`config.mk`:
```
export PLATFORM = ihp-sg13g2
export DESIGN_NAME = ws2812b_pixel_feeder
export DESIGN_NICKNAME = d
export VERILOG_FILES = /design/src/rtl/ws2812b_pixel_feeder.sv
export SDC_FILE = /design/constraint.sdc
export NUM_CORES = 1
export LEC_CHECK = 0
export BUFFER_PORTS_ARGS = -buffer_cell sg13g2_buf_2
export CORE_ASPECT_RATIO = 1.5
export CORE_MARGIN = 24
export CORE_UTILIZATION = 35
export CTS_CLUSTER_DIAMETER = 120
export DETAILED_ROUTE_END_ITERATION = 8
export PLACE_DENSITY = 0.52
export SLEW_MARGIN = 20
export SYNTH_ARGS = -nofsm -noshare
export SYNTH_HDL_FRONTEND = slang
export SYNTH_SLANG_ARGS = --single-unit
```
`constraint.sdc`:
```
create_clock -name clk -period 4.15 [get_ports clk]
set_input_delay 0.83 -clock clk [delete_from_list [all_inputs] [get_ports clk]]
set_output_delay 0.83 -clock clk [all_outputs]
set_load 0.005 [all_outputs]
```
`src/rtl/ws2812b_pixel_feeder.sv`:
```
`default_nettype none
// ============================================================================
// Module  : ws2812b_pixel_feeder
// Brief   : Scales/masks GRB pixels, loads the WS2812B driver shift register,
//           strobes transmit and holds the latch gap after each frame.
// Rev     : 1.0  initial release
// ============================================================================
module ws2812b_pixel_feeder #(
  parameter int LATCH_CYCLES   = 6000,
  parameter int BITS_PER_PIXEL = 24
) (
  input  logic        clk,
  input  logic        rst_n,
  input  logic        in_valid,
  output logic        in_ready,
  input  logic [23:0] in_data,
  input  logic        in_last,
  input  logic [7:0]  brightness,
  input  logic [2:0]  chan_mask,
  output logic        serial_out,
  output logic        transmit,
  input  logic        shift,
  output logic        busy,
  output logic        frame_done
);

  localparam int          LW         = (LATCH_CYCLES > 1) ? $clog2(LATCH_CYCLES) : 1;
  localparam logic [LW-1:0] LATCH_LAST = LW'(LATCH_CYCLES - 1);
  localparam logic [4:0]  LAST_BIT   = 5'(BITS_PER_PIXEL - 1);

  localparam logic [2:0] S_IDLE     = 3'd0;
  localparam logic [2:0] S_SCALE    = 3'd1;
  localparam logic [2:0] S_SEND     = 3'd2;
  localparam logic [2:0] S_SHIFTING = 3'd3;
  localparam logic [2:0] S_LATCH    = 3'd4;

  logic [2:0]    state_q,       state_d;
  logic [23:0]   shift_q,       shift_d;
  logic [23:0]   data_q,        data_d;
  logic          last_q,        last_d;
  logic [4:0]    bit_cnt_q,     bit_cnt_d;
  logic [LW-1:0] latch_cnt_q,   latch_cnt_d;
  logic          frame_start_q, frame_start_d;
  logic [7:0]    bright_q,      bright_d;
  logic [2:0]    mask_q,        mask_d;

  logic [7:0]    bright_eff;
  logic [2:0]    mask_eff;

  // (c * (b+1)) >> 8 keeps b=255 an exact passthrough.
  function automatic logic [7:0] scale_chan(input logic [7:0] c, input logic [7:0] b,
                                            input logic m);
    logic [15:0] p;
    p = {8'h00, c} * ({8'h00, b} + 16'd1);
    return m ? p[15:8] : 8'h00;
  endfunction

  always_ff @(posedge clk or negedge rst_n) begin
    if (!rst_n) begin
      state_q       <= S_IDLE;
      shift_q       <= 24'h0;
      data_q        <= 24'h0;
      last_q        <= 1'b0;
      bit_cnt_q     <= 5'd0;
      latch_cnt_q   <= '0;
      frame_start_q <= 1'b1;
      bright_q      <= 8'hFF;
      mask_q        <= 3'b111;
    end else begin
      state_q       <= state_d;
      shift_q       <= shift_d;
      data_q        <= data_d;
      last_q        <= last_d;
      bit_cnt_q     <= bit_cnt_d;
      latch_cnt_q   <= latch_cnt_d;
      frame_start_q <= frame_start_d;
      bright_q      <= bright_d;
      mask_q        <= mask_d;
    end
  end

  // Scale settings are sampled only on the first pixel of a frame.
  assign bright_eff = frame_start_q ? brightness : bright_q;
  assign mask_eff   = frame_start_q ? chan_mask  : mask_q;

  always_comb begin
    state_d       = state_q;
    shift_d       = shift_q;
    data_d        = data_q;
    last_d        = last_q;
    bit_cnt_d     = bit_cnt_q;
    latch_cnt_d   = latch_cnt_q;
    frame_start_d = frame_start_q;
    bright_d      = bright_q;
    mask_d        = mask_q;
    case (state_q)
      S_IDLE: begin
        if (in_valid) begin
          data_d  = in_data;
          last_d  = in_last;
          state_d = S_SCALE;
        end
      end
      S_SCALE: begin
        if (frame_start_q) begin
          bright_d      = brightness;
          mask_d        = chan_mask;
          frame_start_d = 1'b0;
        end
        shift_d   = {scale_chan(data_q[23:16], bright_eff, mask_eff[2]),
                     scale_chan(data_q[15:8],  bright_eff, mask_eff[1]),
                     scale_chan(data_q[7:0],   bright_eff, mask_eff[0])};
        bit_cnt_d = 5'd0;
        state_d   = S_SEND;
      end
      S_SEND: begin
        state_d = S_SHIFTING;
      end
      S_SHIFTING: begin
        if (shift) begin
          shift_d   = {shift_q[22:0], 1'b0};
          bit_cnt_d = bit_cnt_q + 5'd1;
          if (bit_cnt_q == LAST_BIT) begin
            state_d = last_q ? S_LATCH : S_IDLE;
          end
        end
      end
      S_LATCH: begin
        if (latch_cnt_q == LATCH_LAST) begin
          latch_cnt_d   = '0;
          frame_start_d = 1'b1;
          state_d       = S_IDLE;
        end else begin
          latch_cnt_d = latch_cnt_q + 1'b1;
        end
      end
      default: state_d = S_IDLE;
    endcase
  end

  always_comb begin
    in_ready   = rst_n && (state_q == S_IDLE);
    transmit   = (state_q == S_SEND);
    serial_out = (state_q != S_LATCH) && shift_q[23];
    busy       = (state_q != S_IDLE);
    frame_done = (state_q == S_LATCH) && (latch_cnt_q == LATCH_LAST);
  end

endmodule
`default_nettype wire

```
==> results.txt, run 1 <==
Netlist cell types - 38
Pwr Density - 367 nW/µm²
Register Area - 4020 µm²
Worst vdd ir - 19.4 mV
Global Route Usage Sum - 8.61%
Vias - 14666
Final setup viols - 0
Tapcells - 0
Tcrit/Tclk final - 94.8%
First-pass GRT wire length - 93400 µm
Switch share - 47.4%
Height of the die - 363 µm
RSZ-0062 raised after global routing - yes
IO buf count - 44
Number of global-route vias before repair - 13717
Latest clock arrival within the worst-skew pair - 220 ps
Hold depth - 2
Count leader, synth - nand2_1
Die Area - 93600 µm²
MaxCap Viol Count - 0
Commonest cells in the netlist - 245 x nand2_1, 231 x o21ai_1, 160 x xnor2_1, 159 x buf_1, 146 x nor2_1
Core area - 65000 µm²
Cells after synthesis - 1994
Main combinational cell family by area after synthesis - simple AND/OR/NAND/NOR gates
Least-Margin Pin Slew - 467 ps
Combinational share of power - 75.3%
Vias per inst - 6.58
Sequential-to-total area share from yosys stat - 17.4%
Synth area leaders - dfrbpq_1 17%, xnor2_1 10%, o21ai_1 9.1%, nand2_1 7.7%, buf_1 5.0%
Slowest-stage cell, CP - xnor2_1
Rows - 82
Startpoint Class - input pin
Clk pwr share - 9.8%
Largest net degree at the start of global routing - 17
Mapped Avg Cell Area - 11.6 µm²
Top-area cell type share of the netlist area - 17.4%
# clock sinks - 82
Most frequent cell on the critical path - a221oi_1
Number of antenna violations at the first check in global routing - 0
Critical Path Max Stage Delay - 270 ps
CP Max Fanout - 8
Violated checks - max-fanout violations
Clock buffer depth - 2
Multiplexer area fraction after synthesis - 4.24%
CTS buffer count - 17
Nets - 2258
Wirelength per Cell - 27.7 µm
DRT antenna net count - 0
Worst r2r path cells - 24
Hold-fix buffers, CTS - 0
Number of antenna diodes - 0
Hold Slack - 282 ps
Initial DRC Count - 992
Simple-gate share of the synthesized area - 29.0%
Worst path required time - 4240 ps
# IOs - 45
Syn nets - 2034
Class of the worst hold path - flip-flop to flip-flop
Die W - 258 µm
Min Tclk post-route - 3930 ps
TritonCTS clock tree - done
Worst-path clk slew - 20 ps
Synth Flop Type - dfrbpq_1
Pint - 4.89 mW
Clk_skew - 5.11 ps
Initial Util - 35.6%
GPL Wtd Cong - 0.546
Layout cell share with drive strength beyond 1 - 6.77%
Placed cells - 2182
Post-Route WL - 61900 µm
XOR/XNOR share of the synthesized area - 13.6%
DR DRC count - 0
Setup TNS - 0 ps
Area of the multi-input gates - 16400 µm²
Fill cells - 4428
GR Overflow Total - 0
Max-fanout violation count - 1
Drt pass-1 iters - 4
Sequential Power Share - 14.8%
CTS H-tree depth - 4
Syn. warnings - 1
Net Switching - 4.40 mW
CP Class - input pin to flip-flop
Run status - complete, but fails checks
Area Growth Syn to Fin - 9.41%
Final Max Tran Viols - 0
Static leakage - 2550 nW
Compound-Gate Fraction of Synth Area - 24.0%
WP data arrival - 4020 ps
DP HPWL - 51200 µm
Rel. slew slack - 81.4%
Fmax - 0.254 GHz
Cell Area, Synth - 23100 µm²
Root buf cell - buf_16
Non-Filler Instances - 2230
Yosys reg bits - 82
Crit end category - flip-flop
Final hold vios - 0
Area leader, netlist - dfrbpq_1
Critical-path cell list - buf_2 > nor2b_1 > a22oi_1 > nor3_1 > xnor2_1 > buf_2 > and2_1 > a221oi_1 > or3_1 > a221oi_1 > nand3b_1 > o21ai_1 > and2_1 > a21o_1 > a221oi_1 > buf_1 > and2_1 > o21ai_1 > a21o_1 > a221oi_1 > xnor2_1 > a22oi_1 > o21ai_1
-- registers in the layout (all words and copies together) (netlist names) --
register / count
bit_cnt_q: 5
mask_q: 3
frame_start_q: 1
last_q: 1
data_q: 24
state_q: 3
shift_q: 24
latch_cnt_q: 13
bright_q: 8
-- cell families (layout without fill, tap and decap cells) --
kind of cell | Yosys count | in the layout
XOR/XNOR | 217 | 217
AND/OR/NAND/NOR | 784 | 784
multiplexers | 54 | 54
flip-flops | 82 | 82
buffers and inverters | 313 | 549
AO/OA/AOI/OAI | 544 | 544
-- per-stage QoR --
stage | instance area, µm² | setup WS [ps] | utilization [%] | power (mW)
after detailed placement | 24300 | -74.6 | 37.3 | 8.23
after CTS | 25100 | 170 | 38.6 | 9.19
final | 25300 | 217 | 38.9 | 9.29
after global routing | 25300 | 1.30 | 38.9 | 10.1
after global placement | 24300 | -61.8 | 37.3 | 8.13
after floorplan | 23100 | 315 | - | 6.54
-- cells in the final DEF, fill, tap and decap left out, types with 53 or more instances in the layout --
cell      instances
a22oi_1          92
xor2_1           57
dfrbpq_1         81
nand2b_1         58
nand3_1          67
mux2_1           53
inv_1            78
buf_2            89
a21oi_1         124
nand2_1         243
a221oi_1         55
nor2_1          143
and2_1           72
buf_1           345
xnor2_1         160
o21ai_1         231
-- critical path, delay by kind of cell --
kind	cells	cell delay [ps]
compound gates	11	1340
xor+xnor	2	400
simple gates	7	1030
buf+inv	3	420
-- power by group through the flow --
stage / clock network, mW / logic (mW) / registers (mW)
floorplan: 0 / 5.22 / 1.32
global placement: 0 / 6.74 / 1.39
detailed placement: 0 / 6.85 / 1.39
CTS: 0.929 / 6.88 / 1.38
global route: 0.962 / 7.74 / 1.40
finish: 0.913 / 7.00 / 1.38
-- area by class of cell --
type,instances,area share [%]
clock buffer,17,3.05
sequential,82,15.9
inverter,65,1.40
timing repair buffer,453,14.5
multi-input combinational,1599,64.9
clock inverter,14,0.301
-- worst paths after layout --
check | startpoint | endpoint | slack, ps
hold / removal | shift_q[0] | shift_q[0] | 280
min in group asynchronous | rst_n | latch_cnt_q[11] | 850
max in group asynchronous | rst_n | shift_q[8] | 2340
hold reg to reg | shift_q[0] | shift_q[0] | 280
setup reg to reg | frame_start_q | shift_q[10] | 350
setup / recovery | brightness[4] | shift_q[10] | 220
-- metal layers --
metal / GRT usage [%] / vias up / wire length, µm
Metal1: - / 7299 / -
Metal2: 22.5 / 6746 / 31800
Metal4: 0.621 / 9 / 5370
Metal5: 0 / - / 43
Metal3: 12.3 / 612 / 24600
-- timing repair --
item                                    4_1_cts  5_1_grt
endpoints found under the setup margin        0       11
setup buffers                                 0       17
gates resized for setup                       0       22
No activity file was read; power rests on OpenSTA's default activity.
==> run 2, diff against run 1 <==
--- a/config.mk
+++ b/config.mk
@@ -11,6 +11,7 @@
 export CORE_UTILIZATION = 35
 export CTS_CLUSTER_DIAMETER = 120
 export DETAILED_ROUTE_END_ITERATION = 8
+export MAX_ROUTING_LAYER = Metal4
 export PLACE_DENSITY = 0.52
 export SLEW_MARGIN = 20
 export SYNTH_ARGS = -nofsm -noshare
==> constraint.sdc (replaced) <==
create_clock -name clk -period 4.11 [get_ports clk]
set_input_delay 0.822 -clock clk [delete_from_list [all_inputs] [get_ports clk]]
set_output_delay 0.822 -clock clk [all_outputs]
set_load 0.005 [all_outputs]
==> run 2 against run 1 <==
The run still ends with max-fanout violations unresolved. Clock skew up 1.6 ps. Wire length up 1.2%. Via count up 0.48%. Critical endpoint is now shift_q[21]. Sequential power about the same. Global-route usage up 3.4 points. Clock-buffer cell count unchanged. Register-to-register slack about the same. Cell count up 0.54%. Critical path type unchanged. Hold slack better by 3.0 ps. Utilization up 0.22 points. Total power up 2.2%.
==> results.txt, run 2 (synthesis gave the netlist of run 1 again) <==
Commonest non-fill, non-tap cell in the layout - buf_1
Most frequent cell on the critical path - buf_2
Initial Util - 35.6% (unchanged)
Switch share - 47.3% (-0.13 points)
Final Util - 39.2% (+0.22 points)
Tcrit/Tclk final - 95.1%
Worst path required time - 4220 ps (-20 ps)
Reg2reg start - frame_start_q
Rows - 82 (unchanged)
Static leakage - 2540 nW (-0.66%)
CP Class - input pin to flip-flop
Critical Path Max Stage Delay - 230 ps (-40 ps)
WP data arrival - 4010 ps (about the same)
Number of global-route vias before repair - 13934 (+1.6%)
Pint - 5.01 mW (+2.5%)
Nets - 2270 (+0.53%)
Sequential Power Share - 14.6% (-0.2 points)
Hold Slack - 285 ps (+3.03 ps)
First-pass GRT wire length - 94900 µm (+1.6%)
CTS H-tree depth - 4 (unchanged)
Die W - 258 µm (unchanged)
Rel. slew slack - 82.6% (+1.2 points)
GR Overflow Total - 0 (unchanged)
Initial DRC Count - 1145 (+15%)
Clock buffer depth - 2 (unchanged)
Worst Path Buf+Inv - 8 (+5)
Post-DP Area - 24200 µm² (-0.43%)
Layout cell share with drive strength beyond 1 - 7.23% (+0.45 points)
Clk_skew - 6.67 ps (+1.56 ps)
Root buf cell - buf_16
Run status - complete, but fails checks
Hold depth - 2 (unchanged)
RSZ-0062 raised after global routing - yes
Crit path from - brightness[0]
TritonCTS clock tree - done
Drt pass-1 iters - 5 (+1)
Tapcells - 0 (unchanged)
Startpoint Class - input pin
Combinational share of power - 75.6% (+0.3 points)
Vias per inst - 6.57 (about the same)
Max-fanout violation count - 1 (unchanged)
Post-Route WL - 62600 µm (+1.2%)
Fmax - 0.256 GHz
Delay-heaviest family, CP - compound AO/OA/AOI/OAI gates
Hold Startpoint - shift_q[2]
Area Growth Syn to Fin - 10.0%
Pwr Density - 373 nW/µm² (+1.7%)
Hold-fix buffers, CTS - 0 (unchanged)
GPL Wtd Cong - 0.654 (+20%)
Commonest cells after routing, fill and taps aside - 347 x buf_1, 245 x nand2_1, 231 x o21ai_1
# IOs - 45 (unchanged)
Least-Margin Pin Slew - 436 ps (-30.9 ps)
IO buf count - 44 (unchanged)
Violated checks - max-fanout violations
Die Area - 93600 µm² (unchanged)
R2R setup slack - 340 ps (about the same)
Largest net degree at the start of global routing - 17 (unchanged)
CP Max Fanout - 8 (unchanged)
Slowest-stage cell, CP - a22oi_1
Core area - 65000 µm² (unchanged)
Vias - 14736 (+0.48%)
Crit end category - flip-flop
Top Registers - data_q (24), shift_q (24), latch_cnt_q (13)
Global Route Usage Sum - 12.0% (+3.4 points)
Placed cells - 2167 (-0.69%)
Worst r2r path cells - 26 (+8.3%)
Cell area after layout - 25500 µm² (+0.57%)
DP HPWL - 51700 µm (+1.0%)
Final setup viols - 0 (unchanged)
Height of the die - 363 µm (unchanged)
Setup TNS - 0 ps (unchanged)
Final Max Tran Viols - 0 (unchanged)
Final hold vios - 0 (unchanged)
Worst-path clk slew - 30 ps (about the same)
Hold EP - shift_q[2]
Worst vdd ir - 7.31 mV (-62%)
Number of antenna violations at the first check in global routing - 0 (unchanged)
Worst R2R End - shift_q[21]
Wirelength per Cell - 27.9 µm (+0.69%)
DR DRC count - 0 (unchanged)
Non-Filler Instances - 2242 (+0.54%)
Net Switching - 4.49 mW (+1.9%)
Clk pwr share - 9.8% (about the same)
Number of antenna diodes - 0 (unchanged)
# clock sinks - 82 (unchanged)
DRT antenna net count - 0 (unchanged)
Min Tclk post-route - 3910 ps
Class of the worst hold path - flip-flop to flip-flop
MaxCap Viol Count - 0 (unchanged)
Latest clock arrival within the worst-skew pair - 230 ps (about the same)
CTS buffer count - 17 (unchanged)
[run 2: changes by cell type in the layout (fill, tap and decap cells not counted), moves of 2 or more]
cell and delta:
buf_4 -2, nor4_2 +2, nor4_1 -2, nand2_1 +2
buf_8 +2, buf_1 +2, buf_2 +10, nand2_2 -2
[run 2: through the flow]
stage / power, mW / setup WS, ps
floorplan: 6.61 / 283
global placement: 8.19 / -147
detailed placement: 8.31 / -178
CTS: 9.27 / 56.7
global route: 10.4 / -49.0
finish: 9.50 / 201
[run 2: cell type report]
cell class / count / area [µm²]
fillers: 4468 / 39600
flip-flops and latches: 82 / 4020
inverters: 65 / 356
multi-input cells: 1599 / 16400
clock buffers: 17 / 771
clock inverters: 14 / 76.2
repair buffers: 465 / 3790
[run 2: routing by layer]
| layer | routed length [µm] | global-route usage [%] | vias to the layer above |
|---|---|---|---|
| Metal1 | - | - | 7318 |
| Metal2 | 31500 | 22.6 | 6690 |
| Metal3 | 24500 | 12.3 | 728 |
| Metal4 | 6680 | 1.11 | 0 |
| Metal5 | 0 | - | - |
[run 2: worst max-delay path by stage]
stage,end,depth (start not counted)
4_1_cts,shift_q[21],24
6_report,shift_q[21],28
2_1_floorplan,shift_q[21],27
5_1_grt,shift_q[6],25
3_3_place_gp,shift_q[21],24
3_5_place_dp,shift_q[21],24
[run 2: repair_timing]
| action | 4_1_cts | 5_1_grt |
|---|---|---|
| setup buffers | 0 | 44 |
| setup endpoints to repair | 0 | 16 |
| resized for setup | 0 | 25 |
[run 2: tightest hold or removal path, stage by stage (launching register included)]
cell      delay, ps
dfrbpq_1        180
nand2_1          40
o21ai_1          40
[run 2: power groups by stage]
stage                     Clock [mW]  Combinational (mW)  Sequential (mW)
after CTS                      0.950                6.93             1.39
after global routing           0.984                7.99             1.40
after detailed placement           0                6.91             1.40
final                          0.931                7.18             1.39
after global placement             0                6.79             1.40
after floorplan                    0                5.27             1.33
==> run 3, diff against run 2 <==
--- a/config.mk
+++ b/config.mk
@@ -9,10 +9,9 @@
 export CORE_ASPECT_RATIO = 1.5
 export CORE_MARGIN = 24
 export CORE_UTILIZATION = 35
-export CTS_CLUSTER_DIAMETER = 120
 export DETAILED_ROUTE_END_ITERATION = 8
 export MAX_ROUTING_LAYER = Metal4
-export PLACE_DENSITY = 0.52
+export PLACE_DENSITY = 0.54
 export SLEW_MARGIN = 20
 export SYNTH_ARGS = -nofsm -noshare
 export SYNTH_HDL_FRONTEND = slang
==> constraint.sdc (replaced) <==
create_clock -name clk -period 3.23 [get_ports clk]
set_input_delay 0.646 -clock clk [delete_from_list [all_inputs] [get_ports clk]]
set_output_delay 0.646 -clock clk [all_outputs]
set_load 0.005 [all_outputs]
==> run 3 against run 2 <==
The flow finishes with violations (max-fanout violations, negative setup slack). Largest power group unchanged. Non-clock buffer count rose by 458. Clock-buffer cell count did not move. Utilization rose by 6.6 points. Cell count rose by 20%. Global-route usage rose by 0.80 points. Critical path depth fell by 4.
==> results.txt, run 3 (synthesis gave the netlist of run 1 again) <==
Static leakage - 2340 nW (-8.0%)
Setup TNS - -5200 ps (-5200 ps)
WP data arrival - 3710 ps (-300 ps)
Cell area after layout - 29700 µm² (+17%)
Number of antenna diodes - 0 (unchanged)
GPL Wtd Cong - 0.680 (+4.1%)
Rel. slew slack - 79.3% (-3.3 points)
Hold Slack - 283 ps (-2.46 ps)
Drt pass-1 iters - 6 (+1)
Sequential Power Share - 12.5% (-2.1 points)
Tapcells - 0 (unchanged)
Worst Path Buf+Inv - 6 (-2)
Max-fanout violation count - 1 (unchanged)
Startpoint Class - input pin
RSZ-0062 raised after global routing - yes
Critical-path cell list - buf_4 > buf_2 > nor2b_2 > nor2_1 > buf_1 > buf_1 > a21oi_1 > o21ai_1 > xnor2_1 > buf_1 > a21oi_1 > nor2_1 > nor2b_1 > nand2_1 > o21ai_1 > a221oi_1 > buf_2 > o21ai_1 > a221oi_1 > or4_1 > nand2_2 > a221oi_1 > xnor2_1 > o21ai_1
Final hold vios - 0 (unchanged)
Class of the worst hold path - flip-flop to flip-flop
CTS H-tree depth - 4 (unchanged)
Worst path required time - 3330 ps (-890 ps)
Clock buffer depth - 2 (unchanged)
DRT antenna net count - 0 (unchanged)
Hold depth - 2 (unchanged)
Violated checks - max-fanout violations, negative setup slack
Slowest-stage cell, CP - nor2_1
Initial DRC Count - 1267 (+11%)
Critical Path Max Stage Delay - 260 ps (+30 ps)
Most frequent cell on the critical path - o21ai_1
DP HPWL - 54600 µm (+5.5%)
Top Registers - data_q (24), shift_q (24), latch_cnt_q (13)
Switch share - 44.9% (-2.3 points)
Latest clock arrival within the worst-skew pair - 230 ps (about the same)
Least-Margin Pin Slew - 518 ps (+81.7 ps)
# IOs - 45 (unchanged)
Register Area - 4020 µm² (about the same)
Commonest cells after routing, fill and taps aside - 707 x buf_1, 234 x nand2_1, 231 x o21ai_1
Routed wl Metal3 - 24700 µm (+1.1%)
Die W - 258 µm (unchanged)
TritonCTS clock tree - done
GR Overflow Total - 0 (unchanged)
Height of the die - 363 µm (unchanged)
Core area - 65000 µm² (unchanged)
Pwr Density - 473 nW/µm² (+27%)
CTS buffer count - 17 (unchanged)
Post-Route WL - 66200 µm (+5.6%)
Global Route Usage Sum - 12.8% (+0.80 points)
Die Area - 93600 µm² (unchanged)
Commonest non-fill, non-tap cell in the layout - buf_1
Worst-path clk slew - 20 ps (about the same)
Rows - 82 (unchanged)
Final setup viols - 21 (+21)
Clk_skew - 5.51 ps (-1.16 ps)
First-pass GRT wire length - 102000 µm (+7.2%)
Number of global-route vias before repair - 15293 (+9.8%)
Setup WS pre-CTS - -709 ps (-531 ps)
Nets - 2728 (+20%)
Worst r2r path cells - 26 (unchanged)
Min Tclk post-route - 3610 ps
Vias - 16378 (+11%)
Combinational share of power - 79.1% (+3.5 points)
# clock sinks - 82 (unchanged)
CP Class - input pin to flip-flop
Routed wl Metal4 - 6790 µm (+1.7%)
Fmax - 0.277 GHz
Root buf cell - buf_16
Area of the multi-input gates - 16600 µm² (+1.1%)
Fill cells - 4252 (-4.8%)
Vias per inst - 6.07 (-7.7%)
Crit. path cell count - 24 (-14%)
Post-DP Area - 27500 µm² (+14%)
Net Switching - 6.31 mW (+41%)
MaxCap Viol Count - 0 (unchanged)
Largest net degree at the start of global routing - 17 (unchanged)
Initial Util - 35.6% (unchanged)
Clk pwr share - 8.4% (-1.4 points)
Delay-heaviest family, CP - compound AO/OA/AOI/OAI gates
Layout cell share with drive strength beyond 1 - 11.1% (+3.9 points)
Pint - 7.74 mW (+55%)
Final Max Tran Viols - 0 (unchanged)
Wirelength per Cell - 24.5 µm (-12%)
DR DRC count - 0 (unchanged)
Number of antenna violations at the first check in global routing - 0 (unchanged)
CP Max Fanout - 7 (-1)
Tcrit/Tclk final - 112%
Crit end category - flip-flop
Final setup margin - -378 ps (-579 ps)
Worst vdd ir - 18.3 mV (+150%)
Area Growth Syn to Fin - 28.6%
Metal2 wire length - 34600 µm (+10%)
IO buf count - 44 (unchanged)
Run status - complete, but fails checks
## run 3: cell types whose count changed in the layout (fill, tap and decap cells not counted), sizes merged
cell | before | now
buf | 482 | 940
## run 3: repair_timing
action                                  in CTS  in global routing
endpoints found under the hold margin        0                  0
hold buffers                                 0                  0
pin swaps                                  112                 60
endpoints found under the setup margin      21                 23
setup buffers                               95                 26
resized for setup                           60                 42
## run 3: worst min-delay path, delay by kind of cell (launching register included)
kind               cells  cell delay [ps]
AOI/OAI and AO/OA      1               40
DFF                    1              170
and+or+nand+nor        1               40
## run 3: worst paths after layout
kind,endpoint,start,slack (ps)
worst min-delay path,shift_q[18],shift_q[18],280
max in group asynchronous,shift_q[18],rst_n,1570
worst min register to register,shift_q[18],shift_q[18],280
worst max register to register,shift_q[21],frame_start_q,-320
worst max-delay path,shift_q[21],brightness[1],-380
min in group asynchronous,latch_cnt_q[4],rst_n,640
## run 3: area by class of cell
class | instances | area share (%)
Multi-Input combinational cell | 1599 | 55.9
Timing Repair Buffer | 923 | 26.6
Sequential cell | 82 | 13.5
Clock buffer | 17 | 2.59
Inverter | 65 | 1.20
Clock inverter | 14 | 0.256
## run 3: through the flow
| stage | cells | total power, mW | util [%] |
|---|---|---|---|
| floorplan | 1994 | 8.48 | - |
| detailed placement | 2556 | 12.0 | 42.3 |
| CTS | 2676 | 13.8 | 45.1 |
| finish | 2700 | 14.1 | 45.7 |
| global route | 2700 | 15.3 | 45.7 |
| global placement | 2556 | 11.7 | 42.3 |
## run 3: metal layers
metal,up-vias,GRT usage (%),share of wire [%]
Metal4,0,1.26,10
Metal1,8261,-,-
Metal3,807,12.5,37
Metal2,7310,24.8,52
Metal5,-,-,0
## run 3: power by group through the flow
stage          logic (mW)  registers (mW)  clock network (mW)
3_3_place_gp         9.95            1.76                   0
2_1_floorplan        6.78            1.70                   0
4_1_cts              10.8            1.75                1.20
3_5_place_dp         10.2            1.76                   0
6_report             11.1            1.75                1.18
5_1_grt              12.2            1.77                1.24
